==> src/rtl/tilemap_scanner.sv <==
// tilemap_scanner: walks the tile map row by row and hands each cell to the tile drawer.
// Optional build macro TILEMAP_SKIP_EMPTY_EN: empty/out-of-range cells bypass the drawer handshake.
`default_nettype none

module tilemap_scanner #(
  parameter int         MAP_COLS    = 20,
  parameter int         MAP_ROWS    = 15,
  parameter int         TILE_COUNT  = 21,
  parameter logic [7:0] EMPTY_INDEX = 8'hFF
) (
  input  logic        clk,
  input  logic        resetn,
  input  logic        start,
  output logic [8:0]  map_addr,
  input  logic [7:0]  map_data,
  output logic [11:0] tile_address,
  output logic [7:0]  x_pos,
  output logic [7:0]  y_pos,
  output logic        draw,
  input  logic        drawer_active,
  output logic        busy,
  output logic        done,
  output logic [8:0]  cells_drawn
);

  localparam int         CW      = $clog2(MAP_COLS);
  localparam int         RW      = $clog2(MAP_ROWS);
  localparam logic [7:0] TILE_LIM = 8'(TILE_COUNT);

  typedef enum logic [3:0] {
    S_IDLE, S_READ_REQ, S_READ_WAIT, S_CAPTURE, S_ISSUE,
    S_WAIT_ACK, S_WAIT_DONE, S_ADVANCE, S_FINISH
  } state_t;

  state_t        state_q, state_d;
  logic [CW-1:0] col_q, col_d;
  logic [RW-1:0] row_q, row_d;
  logic [8:0]    addr_q, addr_d;
  logic [8:0]    cells_q, cells_d;
  logic [11:0]   tile_q, tile_d;
  logic [7:0]    x_q, x_d;
  logic [7:0]    y_q, y_d;
  logic          draw_q, draw_d;
  logic          busy_q, busy_d;
  logic          done_q, done_d;

  logic          w_empty;
  logic          w_last;
  logic [11:0]   w_tile;

  assign w_empty = (map_data == EMPTY_INDEX) || (map_data >= TILE_LIM);
  assign w_last  = (col_q == CW'(MAP_COLS - 1)) && (row_q == RW'(MAP_ROWS - 1));
  // index*192 as two shifts; valid indices never overflow 12 bits
  assign w_tile  = ({4'b0, map_data} << 7) + ({4'b0, map_data} << 6);

  always_comb begin
    state_d = state_q;
    col_d   = col_q;
    row_d   = row_q;
    addr_d  = addr_q;
    cells_d = cells_q;
    tile_d  = tile_q;
    x_d     = x_q;
    y_d     = y_q;
    draw_d  = 1'b0;
    busy_d  = busy_q;
    done_d  = 1'b0;

    case (state_q)
      S_IDLE: begin
        if (start) begin
          state_d = S_READ_REQ;
          busy_d  = 1'b1;
          col_d   = '0;
          row_d   = '0;
          addr_d  = '0;
          cells_d = '0;
        end
      end
      S_READ_REQ:  state_d = S_READ_WAIT;
      S_READ_WAIT: state_d = S_CAPTURE;
      S_CAPTURE: begin
        x_d     = 8'(col_q) << 3;
        y_d     = 8'(row_q) << 3;
        tile_d  = w_tile;
        state_d = S_ISSUE;
        if (w_empty) begin
`ifdef TILEMAP_SKIP_EMPTY_EN
          x_d     = x_q;
          y_d     = y_q;
          tile_d  = tile_q;
          state_d = S_ADVANCE;
`else
          tile_d  = '0;
`endif
        end
      end
      S_ISSUE: begin
        // the drawer may still be busy with a tile it was handed elsewhere
        if (!drawer_active) begin
          draw_d  = 1'b1;
          cells_d = cells_q + 9'd1;
          state_d = S_WAIT_ACK;
        end
      end
      S_WAIT_ACK: begin
        if (drawer_active) state_d = S_WAIT_DONE;
      end
      S_WAIT_DONE: begin
        if (!drawer_active) state_d = S_ADVANCE;
      end
      S_ADVANCE: begin
        if (w_last) begin
          state_d = S_FINISH;
          done_d  = 1'b1;
          busy_d  = 1'b0;
        end else begin
          if (col_q == CW'(MAP_COLS - 1)) begin
            col_d = '0;
            row_d = row_q + RW'(1);
          end else begin
            col_d = col_q + CW'(1);
          end
          addr_d  = addr_q + 9'd1;
          state_d = S_READ_REQ;
        end
      end
      S_FINISH: state_d = S_IDLE;
      default:  state_d = S_IDLE;
    endcase
  end

  always_ff @(posedge clk or negedge resetn) begin
    if (!resetn) begin
      state_q <= S_IDLE;
      col_q   <= '0;
      row_q   <= '0;
      addr_q  <= '0;
      cells_q <= '0;
      tile_q  <= '0;
      x_q     <= '0;
      y_q     <= '0;
      draw_q  <= 1'b0;
      busy_q  <= 1'b0;
      done_q  <= 1'b0;
    end else begin
      state_q <= state_d;
      col_q   <= col_d;
      row_q   <= row_d;
      addr_q  <= addr_d;
      cells_q <= cells_d;
      tile_q  <= tile_d;
      x_q     <= x_d;
      y_q     <= y_d;
      draw_q  <= draw_d;
      busy_q  <= busy_d;
      done_q  <= done_d;
    end
  end

  assign map_addr     = addr_q;
  assign tile_address = tile_q;
  assign x_pos        = x_q;
  assign y_pos        = y_q;
  assign draw         = draw_q;
  assign busy         = busy_q;
  assign done         = done_q;
  assign cells_drawn  = cells_q;

endmodule

`default_nettype wire

==> config.mk <==
export PLATFORM = ihp-sg13g2
export DESIGN_NAME = tilemap_scanner
export DESIGN_NICKNAME = d
export VERILOG_FILES = /design/src/rtl/tilemap_scanner.sv
export SDC_FILE = /design/constraint.sdc
export NUM_CORES = 1
export LEC_CHECK = 0
export ABC_AREA = 1
export BUFFER_PORTS_ARGS = -buffer_cell sg13g2_buf_4
export CAP_MARGIN = 15
export CORE_MARGIN = 35
export CORE_UTILIZATION = 40
export DETAILED_ROUTE_END_ITERATION = 6
export REMOVE_ABC_BUFFERS = 1
export SLEW_MARGIN = 20
export SYNTH_ARGS = -nofsm -noshare
export SYNTH_HDL_FRONTEND = slang
export SYNTH_SLANG_ARGS = --single-unit
==> constraint.sdc <==
create_clock -name clk -period 1.17 [get_ports clk]
set_input_delay 0.234 -clock clk [delete_from_list [all_inputs] [get_ports clk]]
set_output_delay 0.234 -clock clk [all_outputs]
set_load 0.01 [all_outputs]
==> results.json, run 1 <==
{
  "diodes": 0,
  "htreeDepth": 3,
  "io_buffers": 47,
  "layout.nets": 389,
  "clock-sinks": 49,
  "cp_data_required_time_ns": 1.27,
  "layout_commonest_cell": "buf_4",
  "finalNonFillerCells": 382,
  "postSynthCellCount": 279,
  "drt_wl_total_microns": 9120,
  "clkSlewWorstSetupHoldPaths_ns": 0.05,
  "hpwl_microns": 7320,
  "wl_metal4_microns": 80,
  "synth.yosys.seq_area_share": 0.551,
  "metal3WireLength_microns": 4200,
  "worstPathArrival_ns": 1.25,
  "placementRows": 26,
  "placed_cells": 354,
  "outcome": "complete, no violations",
  "slowest_stage": "dfrbpq_2",
  "synth_seq_cells": 49,
  "dieArea_sq_mm": 0.0304,
  "max_freq_mhz": 871,
  "pwr-share-comb": 0.311,
  "internal_power_mw": 4.05,
  "placed_area_sq_mm": 0.00527,
  "ant_nets": 0,
  "tap_cells": 0,
  "finalInstanceArea_sq_mm": 0.00560,
  "io_pins": 61,
  "final-hold-violation-count": 0,
  "cp_slowest_stage_delay_ns": 0.20,
  "fill_cells": 581,
  "cts_root_buf": "buf_4",
  "antenna_found_initial": 0,
  "cp_cell_sequence": "nor2_2, nand3_1, buf_4, buf_2, inv_2, nor2_2, buf_8, nor2_2, nand2_1, o21ai_1",
  "setup_viol": 0,
  "drc_errors": 0,
  "drv_fanout": 0,
  "worstMarginPinSlew_ns": 0.214,
  "synthesis.area_sq_mm": 0.00435,
  "rsz0062_at_grt": "true",
  "cts_tree": "done",
  "drtIter0Drc": 91,
  "clockBufferDepth": 2,
  "final_cell_mix": "buf_4 (57), dfrbpq_1 (46), inv_1 (41)",
  "dr.pass1.iters": 4,
  "avgSynthCellArea_sq_um": 15.6,
  "p_leak_nw": 321,
  "slew_headroom": 0.915,
  "min_path_type": "in2reg",
  "period_minus_slack_ns": 1.15,
  "wl_metal2_microns": 4840,
  "fp.dieW_microns": 174,
  "core-area_sq_mm": 0.0102,
  "rrSetupSlack_ns": 0.02,
  "grt_util_all_layers": 0.0401,
  "numCtsBuffers": 9,
  "p_switching_mw": 1.45,
  "die_h_microns": 174,
  "synth.yosys.warnings": 1,
  "synth_cell_type_count": 26,
  "postCtsHoldBufs": 0,
  "grt_max_degree": 9,
  "maxCapViolations": 0,
  "startpoint_type": "register",
  "gp_congestion": 0.512,
  "ir_drop_mv": 9.03,
  "wire_per_inst_microns": 23.9,
  "via_per_inst": 5.36,
  "seq_power_share": 0.565,
  "start_util": 0.425,
  "clock_latency_ns": 0.23,
  "fin_skew_ns": 0.00579,
  "finalCritPeriodShare": 0.981,
  "drive_above_1_share": 0.233,
  "switching_share": 0.263,
  "endpoint_kind": "register",
  "synthToLayoutAreaGrowth_pct": 28.7,
  "grt_pass1_vias": 2073,
  "overflow": 0,
  "cp_max_fo": 6,
  "vias": 2048,
  "path_common_cell": "nor2_2",
  "p_clk_frac": 0.124,
  "grt_pass1_wl_microns": 13700,
  "power.density_mw_per_mm2": 981,
  "crit_type": "reg2reg",
  "final_max_slew_viol_count": 0
}
## metal layers
layer | track usage | share of wire | vias to the layer above
Metal5 | 0 | 0.00011 | -
Metal4 | 0 | 0.0088 | 2
Metal3 | 0.0660 | 0.46 | 17
Metal2 | 0.0975 | 0.53 | 908
Metal1 | - | - | 1121
## per-stage QoR
stage	hold WS [ns]	utilization	setup slack, ns	power [mW]	setup TNS (ns)
final	0.224	0.547	0.0221	5.50	0
after global routing	0.224	0.547	-0.0534	5.81	-0.158
after CTS	0.212	0.534	0.0398	5.42	0
after detailed placement	0.287	0.515	-0.0203	4.74	-0.0203
after global placement	0.282	0.515	0.0357	4.72	0
after floorplan	0.267	-	-0.0630	3.87	-0.212
## worst paths after layout
kind / to / cells after the start / start
setup / recovery: row_q[2] / 10 / state_q[0]
hold / removal: tile_address[6] / 3 / map_data[0]
setup reg to reg: row_q[2] / 10 / state_q[0]
min in group asynchronous: cells_drawn[3] / 2 / resetn
hold reg to reg: tile_address[9] / 2 / tile_address[9]
max in group asynchronous: map_addr[8] / 3 / resetn
## logic make-up after synthesis
| logic type | share of synthesized area |
|---|---|
| other | 0.00167 |
| and+or+nand+nor | 0.193 |
| muxes | 0.0167 |
| buffers and inverters | 0.0817 |
| AOI/OAI and AO/OA | 0.125 |
| DFF | 0.551 |
| xor gates and xnor gates | 0.0300 |
## critical path, delay by kind of cell (launching register included)
family	cells	cell delay [ns]
AND/OR/NAND/NOR	5	0.48
AO/OA/AOI/OAI	1	0.04
buffers and inverters	4	0.30
flip-flops	1	0.20
## cells in the mapped netlist (all sizes together)
| master | instances | area share |
|---|---|---|
| a21oi | 20 | 0.042 |
| a221oi | 1 | 0.0033 |
| a22oi | 2 | 0.0050 |
| and3 | 1 | 0.0029 |
| buf | 17 | 0.032 |
| dfrbpq | 49 | 0.55 |
| inv | 38 | 0.050 |
| mux2 | 4 | 0.017 |
| nand2 | 46 | 0.078 |
| nand2b | 4 | 0.0083 |
| nand3 | 11 | 0.023 |
| nand3b | 1 | 0.0029 |
| nand4 | 1 | 0.0025 |
| nor2 | 23 | 0.043 |
| nor2b | 6 | 0.013 |
| nor3 | 9 | 0.019 |
| o21ai | 36 | 0.075 |
| tielo | 1 | 0.0017 |
| xnor2 | 6 | 0.020 |
| xor2 | 3 | 0.010 |
## registers in the layout, indices dropped and copies added (netlist names), 4 cells and up
name          flops
cells_drawn       9
col_q             5
map_addr          9
row_q             4
state_q           4
tile_address      6
x_pos             5
y_pos             4
## final cells by class
class	count	area (sq um)	area share
Sequential cell	49	2410	0.430
Clock inverter	7	38.1	0.00680
Multi-Input combinational cell	174	1630	0.290
Clock buffer	9	131	0.0233
Inverter	38	218	0.0389
Tie cell	13	94.3	0.0168
Timing Repair Buffer	92	1090	0.194
## timing repair
action                                  in CTS  in global routing
pin swaps                                    1                  6
setup buffers                                2                 10
endpoints found under the hold margin        0                  0
endpoints found under the setup margin       1                 12
gates resized for setup                      0                 14
## power by group through the flow
stage	Sequential, mW	Combinational, mW	Clock, mW
6_report	3.11	1.71	0.679
2_1_floorplan	3.16	0.711	0
3_3_place_gp	3.13	1.59	0
3_5_place_dp	3.13	1.61	0
4_1_cts	3.10	1.63	0.699
5_1_grt	3.15	1.90	0.756
Note: power is estimated with default switching activity, not from simulation.
==> run 2: changes to the inputs <==
--- a/config.mk
+++ b/config.mk
@@ -8,10 +8,12 @@
 export ABC_AREA = 1
 export BUFFER_PORTS_ARGS = -buffer_cell sg13g2_buf_4
 export CAP_MARGIN = 15
-export CORE_MARGIN = 35
+export CORE_MARGIN = 22
 export CORE_UTILIZATION = 40
 export DETAILED_ROUTE_END_ITERATION = 6
+export GPL_TIMING_DRIVEN = 0
 export REMOVE_ABC_BUFFERS = 1
+export SETUP_SLACK_MARGIN = 0.02
 export SLEW_MARGIN = 20
 export SYNTH_ARGS = -nofsm -noshare
 export SYNTH_HDL_FRONTEND = slang
==> results.json, run 2 (same netlist as run 1, synthesis figures left out) <==
{
  "p_switching_mw": 1.44,
  "grt_pass1_vias": 2063,
  "ir_drop_mv": 7.41,
  "rrSetupSlack_ns": 0.02,
  "diodes": 0,
  "start_util": 0.409,
  "slew_headroom": 0.905,
  "final_max_slew_viol_count": 0,
  "final-hold-violation-count": 0,
  "clock_latency_ns": 0.23,
  "max_freq_mhz": 866,
  "vias": 2072,
  "tap_cells": 0,
  "synthToLayoutAreaGrowth_pct": 30.1,
  "postCtsHoldBufs": 0,
  "p_clk_frac": 0.125,
  "total_power_mw": 5.46,
  "period_minus_slack_ns": 1.15,
  "drtIter0Drc": 94,
  "fin_util": 0.533,
  "min_path_type": "in2reg",
  "r2r_cells": 8,
  "drc_errors": 0,
  "via_per_inst": 5.34,
  "fin_skew_ns": 0.00476,
  "power.density_mw_per_mm2": 963,
  "path_common_cell": "nand3_1",
  "layout.nets": 395,
  "clkSlewWorstSetupHoldPaths_ns": 0.05,
  "ant_nets": 0,
  "placementRows": 27,
  "startpoint_type": "register",
  "grt_max_degree": 9,
  "timing.rr.start": "cells_drawn[0]",
  "hp-start": "map_data[0]",
  "core-area_sq_mm": 0.0106,
  "whs_path_depth": 3,
  "final_cell_mix": "buf_4 (58), dfrbpq_1 (42), buf_1 (42)",
  "internal_power_mw": 4.02,
  "antenna_found_initial": 0,
  "die_h_microns": 148,
  "rsz0062_at_grt": "true",
  "finalCritPeriodShare": 0.987,
  "numCtsBuffers": 9,
  "clockBufferDepth": 2,
  "drive_above_1_share": 0.260,
  "layout_commonest_cell": "buf_4",
  "drv_fanout": 0,
  "cts_root_buf": "buf_4",
  "cts_tree": "done",
  "maxCapViolations": 0,
  "io_buffers": 47,
  "fill_cells": 604,
  "slowest_stage": "dfrbpq_1",
  "hpwl_microns": 6350,
  "cp_max_fo": 4,
  "hold_end": "tile_address[6]",
  "clock-sinks": 49,
  "outcome": "complete, no violations",
  "cp_data_required_time_ns": 1.30,
  "dr.pass1.iters": 4,
  "dieArea_sq_mm": 0.0220,
  "cp_cell_sequence": "nand3_1, nor3_2, nand3_1, nor2b_2, buf_1, nand3_1, nand2_1, nor2b_1",
  "fp.dieW_microns": 148,
  "cp_slowest_stage_delay_ns": 0.23,
  "switching_share": 0.264,
  "pwr-share-comb": 0.299,
  "worstPathArrival_ns": 1.28,
  "crit_type": "reg2reg",
  "reg2reg_to": "cells_drawn[8]",
  "setup_viol": 0,
  "p_leak_nw": 343,
  "gp_congestion": 0.525,
  "htreeDepth": 3,
  "endpoint_kind": "register",
  "io_pins": 61,
  "wire_per_inst_microns": 21.9,
  "seq_power_share": 0.576,
  "overflow": 0,
  "drt_wl_total_microns": 8490,
  "grt_util_all_layers": 0.0529,
  "worstMarginPinSlew_ns": 0.238,
  "hold-worst-slack_ns": 0.216,
  "grt_pass1_wl_microns": 12800
}
-- run 2: what timing repair did --
| item | CTS | global route |
|---|---|---|
| resized for setup | 18 | 23 |
| gates cloned | 0 | 0 |
| pin swaps | 4 | 13 |
| endpoints found under the setup margin | 24 | 27 |
| setup buffers | 9 | 26 |
-- run 2: routing by layer --
layer	wire length [microns]	share of wire	track usage	vias up
Metal5	36	0.0042	0	-
Metal4	194	0.023	0	2
Metal3	3850	0.45	0.0872	37
Metal2	4410	0.52	0.129	904
Metal1	-	-	-	1129
-- run 2: layout make-up --
type	instances	area [sq um]	share of cell area
Clock inverter	7	38.1	0.00673
Tie cell	13	94.3	0.0167
Inverter	38	232	0.0410
Clock buffer	9	131	0.0231
Timing Repair Buffer	98	1110	0.196
Sequential cell	49	2410	0.426
Multi-Input combinational cell	174	1650	0.291
-- run 2: power groups by stage --
stage               sequential, mW  clock [mW]  combinational [mW]
floorplan                     3.16           0               0.711
global placement              3.14           0                1.34
detailed placement            3.15           0                1.41
CTS                           3.13       0.703                1.50
global route                  3.18       0.762                1.81
finish                        3.14       0.680                1.63
-- run 2: how the worst max path moves through the flow --
stage	start	endpoint	slack, ns	depth (start not counted)
detailed placement	col_q[0]	map_addr[6]	-0.34	11
floorplan	state_q[3]	cells_drawn[8]	-0.06	8
CTS	col_q[0]	map_addr[6]	0.0004	11
finish	cells_drawn[0]	cells_drawn[8]	0.02	8
global route	cells_drawn[0]	cells_drawn[8]	-0.08	8
global placement	state_q[3]	map_addr[6]	-0.53	8
-- run 2: worst max-delay path, delay by kind of cell, from the launching register on --
family        cells  cell delay [ns]
simple gates      7             0.72
flops             1             0.23
buf+inv           1             0.09
-- run 2: through the flow --
stage / setup TNS [ns] / cells / instance area, sq um / worst slack (ns)
6_report: 0 / 388 / 5660 / 0.0156
4_1_cts: 0 / 363 / 5410 / 0.000376
2_1_floorplan: -0.212 / 274 / 4300 / -0.0630
5_1_grt: -0.218 / 388 / 5660 / -0.0846
3_5_place_dp: -3.80 / 338 / 5110 / -0.342
3_3_place_gp: -11.16 / 321 / 4980 / -0.526
==> run 3: changes to the inputs <==
==> constraint.sdc (replaced) <==
create_clock -name clk -period 1.1 [get_ports clk]
set_input_delay 0.22 -clock clk [delete_from_list [all_inputs] [get_ports clk]]
set_output_delay 0.22 -clock clk [all_outputs]
set_load 0.01 [all_outputs]
==> results.json, run 3 (same netlist as run 1, synthesis figures left out) <==
{
  "final_cell_mix": "buf_4 (58), buf_1 (45), dfrbpq_1 (38)",
  "metal2_usage": 0.138,
  "cts_tree": "done",
  "fin_setup_tns_ns": 0,
  "postCtsHoldBufs": 0,
  "clkSlewWorstSetupHoldPaths_ns": 0.05,
  "fin_util": 0.543,
  "io_buffers": 47,
  "core-area_sq_mm": 0.0106,
  "use_metal4": 0,
  "antenna_found_initial": 0,
  "startpoint_type": "register",
  "synthToLayoutAreaGrowth_pct": 32.6,
  "use_metal3": 0.0902,
  "fp.dieW_microns": 148,
  "timing.rr.start": "state_q[2]",
  "drv_fanout": 0,
  "clock-sinks": 49,
  "maxCapViolations": 0,
  "drc_errors": 0,
  "slew_headroom": 0.905,
  "dieArea_sq_mm": 0.0220,
  "hp-start": "map_data[0]",
  "drive_above_1_share": 0.306,
  "period_minus_slack_ns": 1.10,
  "overflow": 0,
  "via_per_inst": 5.32,
  "regArea_sq_mm": 0.00242,
  "max_freq_mhz": 913,
  "layout_commonest_cell": "buf_4",
  "multi_input_area_sq_mm": 0.00169,
  "fin_skew_ns": 0.00392,
  "hold_end": "tile_address[6]",
  "start_util": 0.409,
  "fill_cells": 615,
  "p_leak_nw": 335,
  "wire_per_inst_microns": 22.5,
  "vias": 2101,
  "cp_max_fo": 6,
  "drt_wl_total_microns": 8890,
  "top_usage_layer": "Metal2",
  "r2r_cells": 11,
  "htreeDepth": 3,
  "outcome": "complete, no violations",
  "wl_metal4_microns": 185,
  "power.density_mw_per_mm2": 1030,
  "grt_pass1_vias": 2148,
  "dr.pass1.iters": 4,
  "crit_type": "reg2reg",
  "setup_viol": 0,
  "clock_latency_ns": 0.23,
  "min_path_type": "in2reg",
  "clockBufferDepth": 2,
  "io_pins": 61,
  "finalCritPeriodShare": 0.996,
  "diodes": 0,
  "grt_util_all_layers": 0.0556,
  "ir_drop_mv": 11.2,
  "numCtsBuffers": 9,
  "die_h_microns": 148,
  "layout.nets": 402,
  "tap_cells": 0,
  "gp_congestion": 0.525,
  "whs_path_depth": 3,
  "grt_max_degree": 9,
  "endpoint_kind": "register",
  "metal3WireLength_microns": 3950,
  "grt_pass1_wl_microns": 13500,
  "worstPathArrival_ns": 1.20,
  "wl_metal2_microns": 4750,
  "worstMarginPinSlew_ns": 0.239,
  "final-hold-violation-count": 0,
  "drtIter0Drc": 109,
  "rrSetupSlack_ns": 0.005,
  "reg2reg_to": "row_q[2]",
  "cts_root_buf": "buf_4",
  "final_max_slew_viol_count": 0,
  "hpwl_microns": 6350,
  "placementRows": 27,
  "ant_nets": 0,
  "cp_data_required_time_ns": 1.21,
  "rsz0062_at_grt": "true"
}
==> run 3: cell count changes in the layout (fill, tap and decap cells not counted), sizes merged <==
cell	previous run	this run
buf	107	114
==> run 3: stage by stage <==
| stage | setup WS (ns) | hold WS, ns | total power, mW | cells | instance area, sq um |
|---|---|---|---|---|---|
| after global routing | -0.0726 | 0.185 | 6.24 | 395 | 5770 |
| after detailed placement | -0.412 | 0.285 | 4.85 | 338 | 5110 |
| after global placement | -0.596 | 0.278 | 4.76 | 321 | 4980 |
| after floorplan | -0.133 | 0.267 | 4.11 | 274 | 4300 |
| after CTS | 0.000843 | 0.187 | 5.78 | 384 | 5580 |
| final | 0.00466 | 0.198 | 5.93 | 395 | 5770 |
==> run 3: worst max path at each step <==
stage | slack, ns | cells past startpoint | endpoint | startpoint
4_1_cts | 0.0008 | 9 | cells_drawn[7] | state_q[3]
6_report | 0.005 | 11 | row_q[2] | state_q[2]
2_1_floorplan | -0.13 | 8 | cells_drawn[8] | state_q[3]
5_1_grt | -0.07 | 9 | cells_drawn[7] | state_q[1]
3_3_place_gp | -0.60 | 8 | map_addr[6] | state_q[3]
3_5_place_dp | -0.41 | 11 | map_addr[6] | col_q[0]
==> run 3: layout make-up <==
class | instances | area share
tie cells | 13 | 0.0163
inverters | 38 | 0.0402
clock inverters | 7 | 0.00660
flip-flops and latches | 49 | 0.419
repair buffers | 105 | 0.202
multi-input cells | 174 | 0.293
clock buffers | 9 | 0.0226
==> run 3: power by group <==
| part | switching [mW] | internal [mW] | total, mW |
|---|---|---|---|
| clock network | 0.403 | 0.321 | 0.724 |
| registers | 0.234 | 3.11 | 3.34 |
| logic | 0.948 | 0.913 | 1.86 |
| total | 1.59 | 4.34 | 5.93 |
==> run 3: worst max-delay path, stage by stage (launching register included) <==
cell and delay [ns]:
dfrbpq_2 0.20, inv_2 0.03, nor2_2 0.09, inv_2 0.05, nor2_2 0.09, inv_4 0.04, nor2_2 0.08, nor2_2 0.05
buf_8 0.09, nor2_2 0.12, nand2_1 0.08, o21ai_1 0.04
==> run 3: per-layer routing <==
| metal | part of all wire | up-vias |
|---|---|---|
| Metal1 | - | 1145 |
| Metal2 | 0.53 | 918 |
| Metal3 | 0.44 | 38 |
| Metal4 | 0.021 | 0 |
| Metal5 | 0 | - |
==> run 3: timing repair <==
action,CTS,global route
gates resized for setup,27,34
pin swaps,12,19
setup endpoints to repair,29,32
setup buffers,31,13
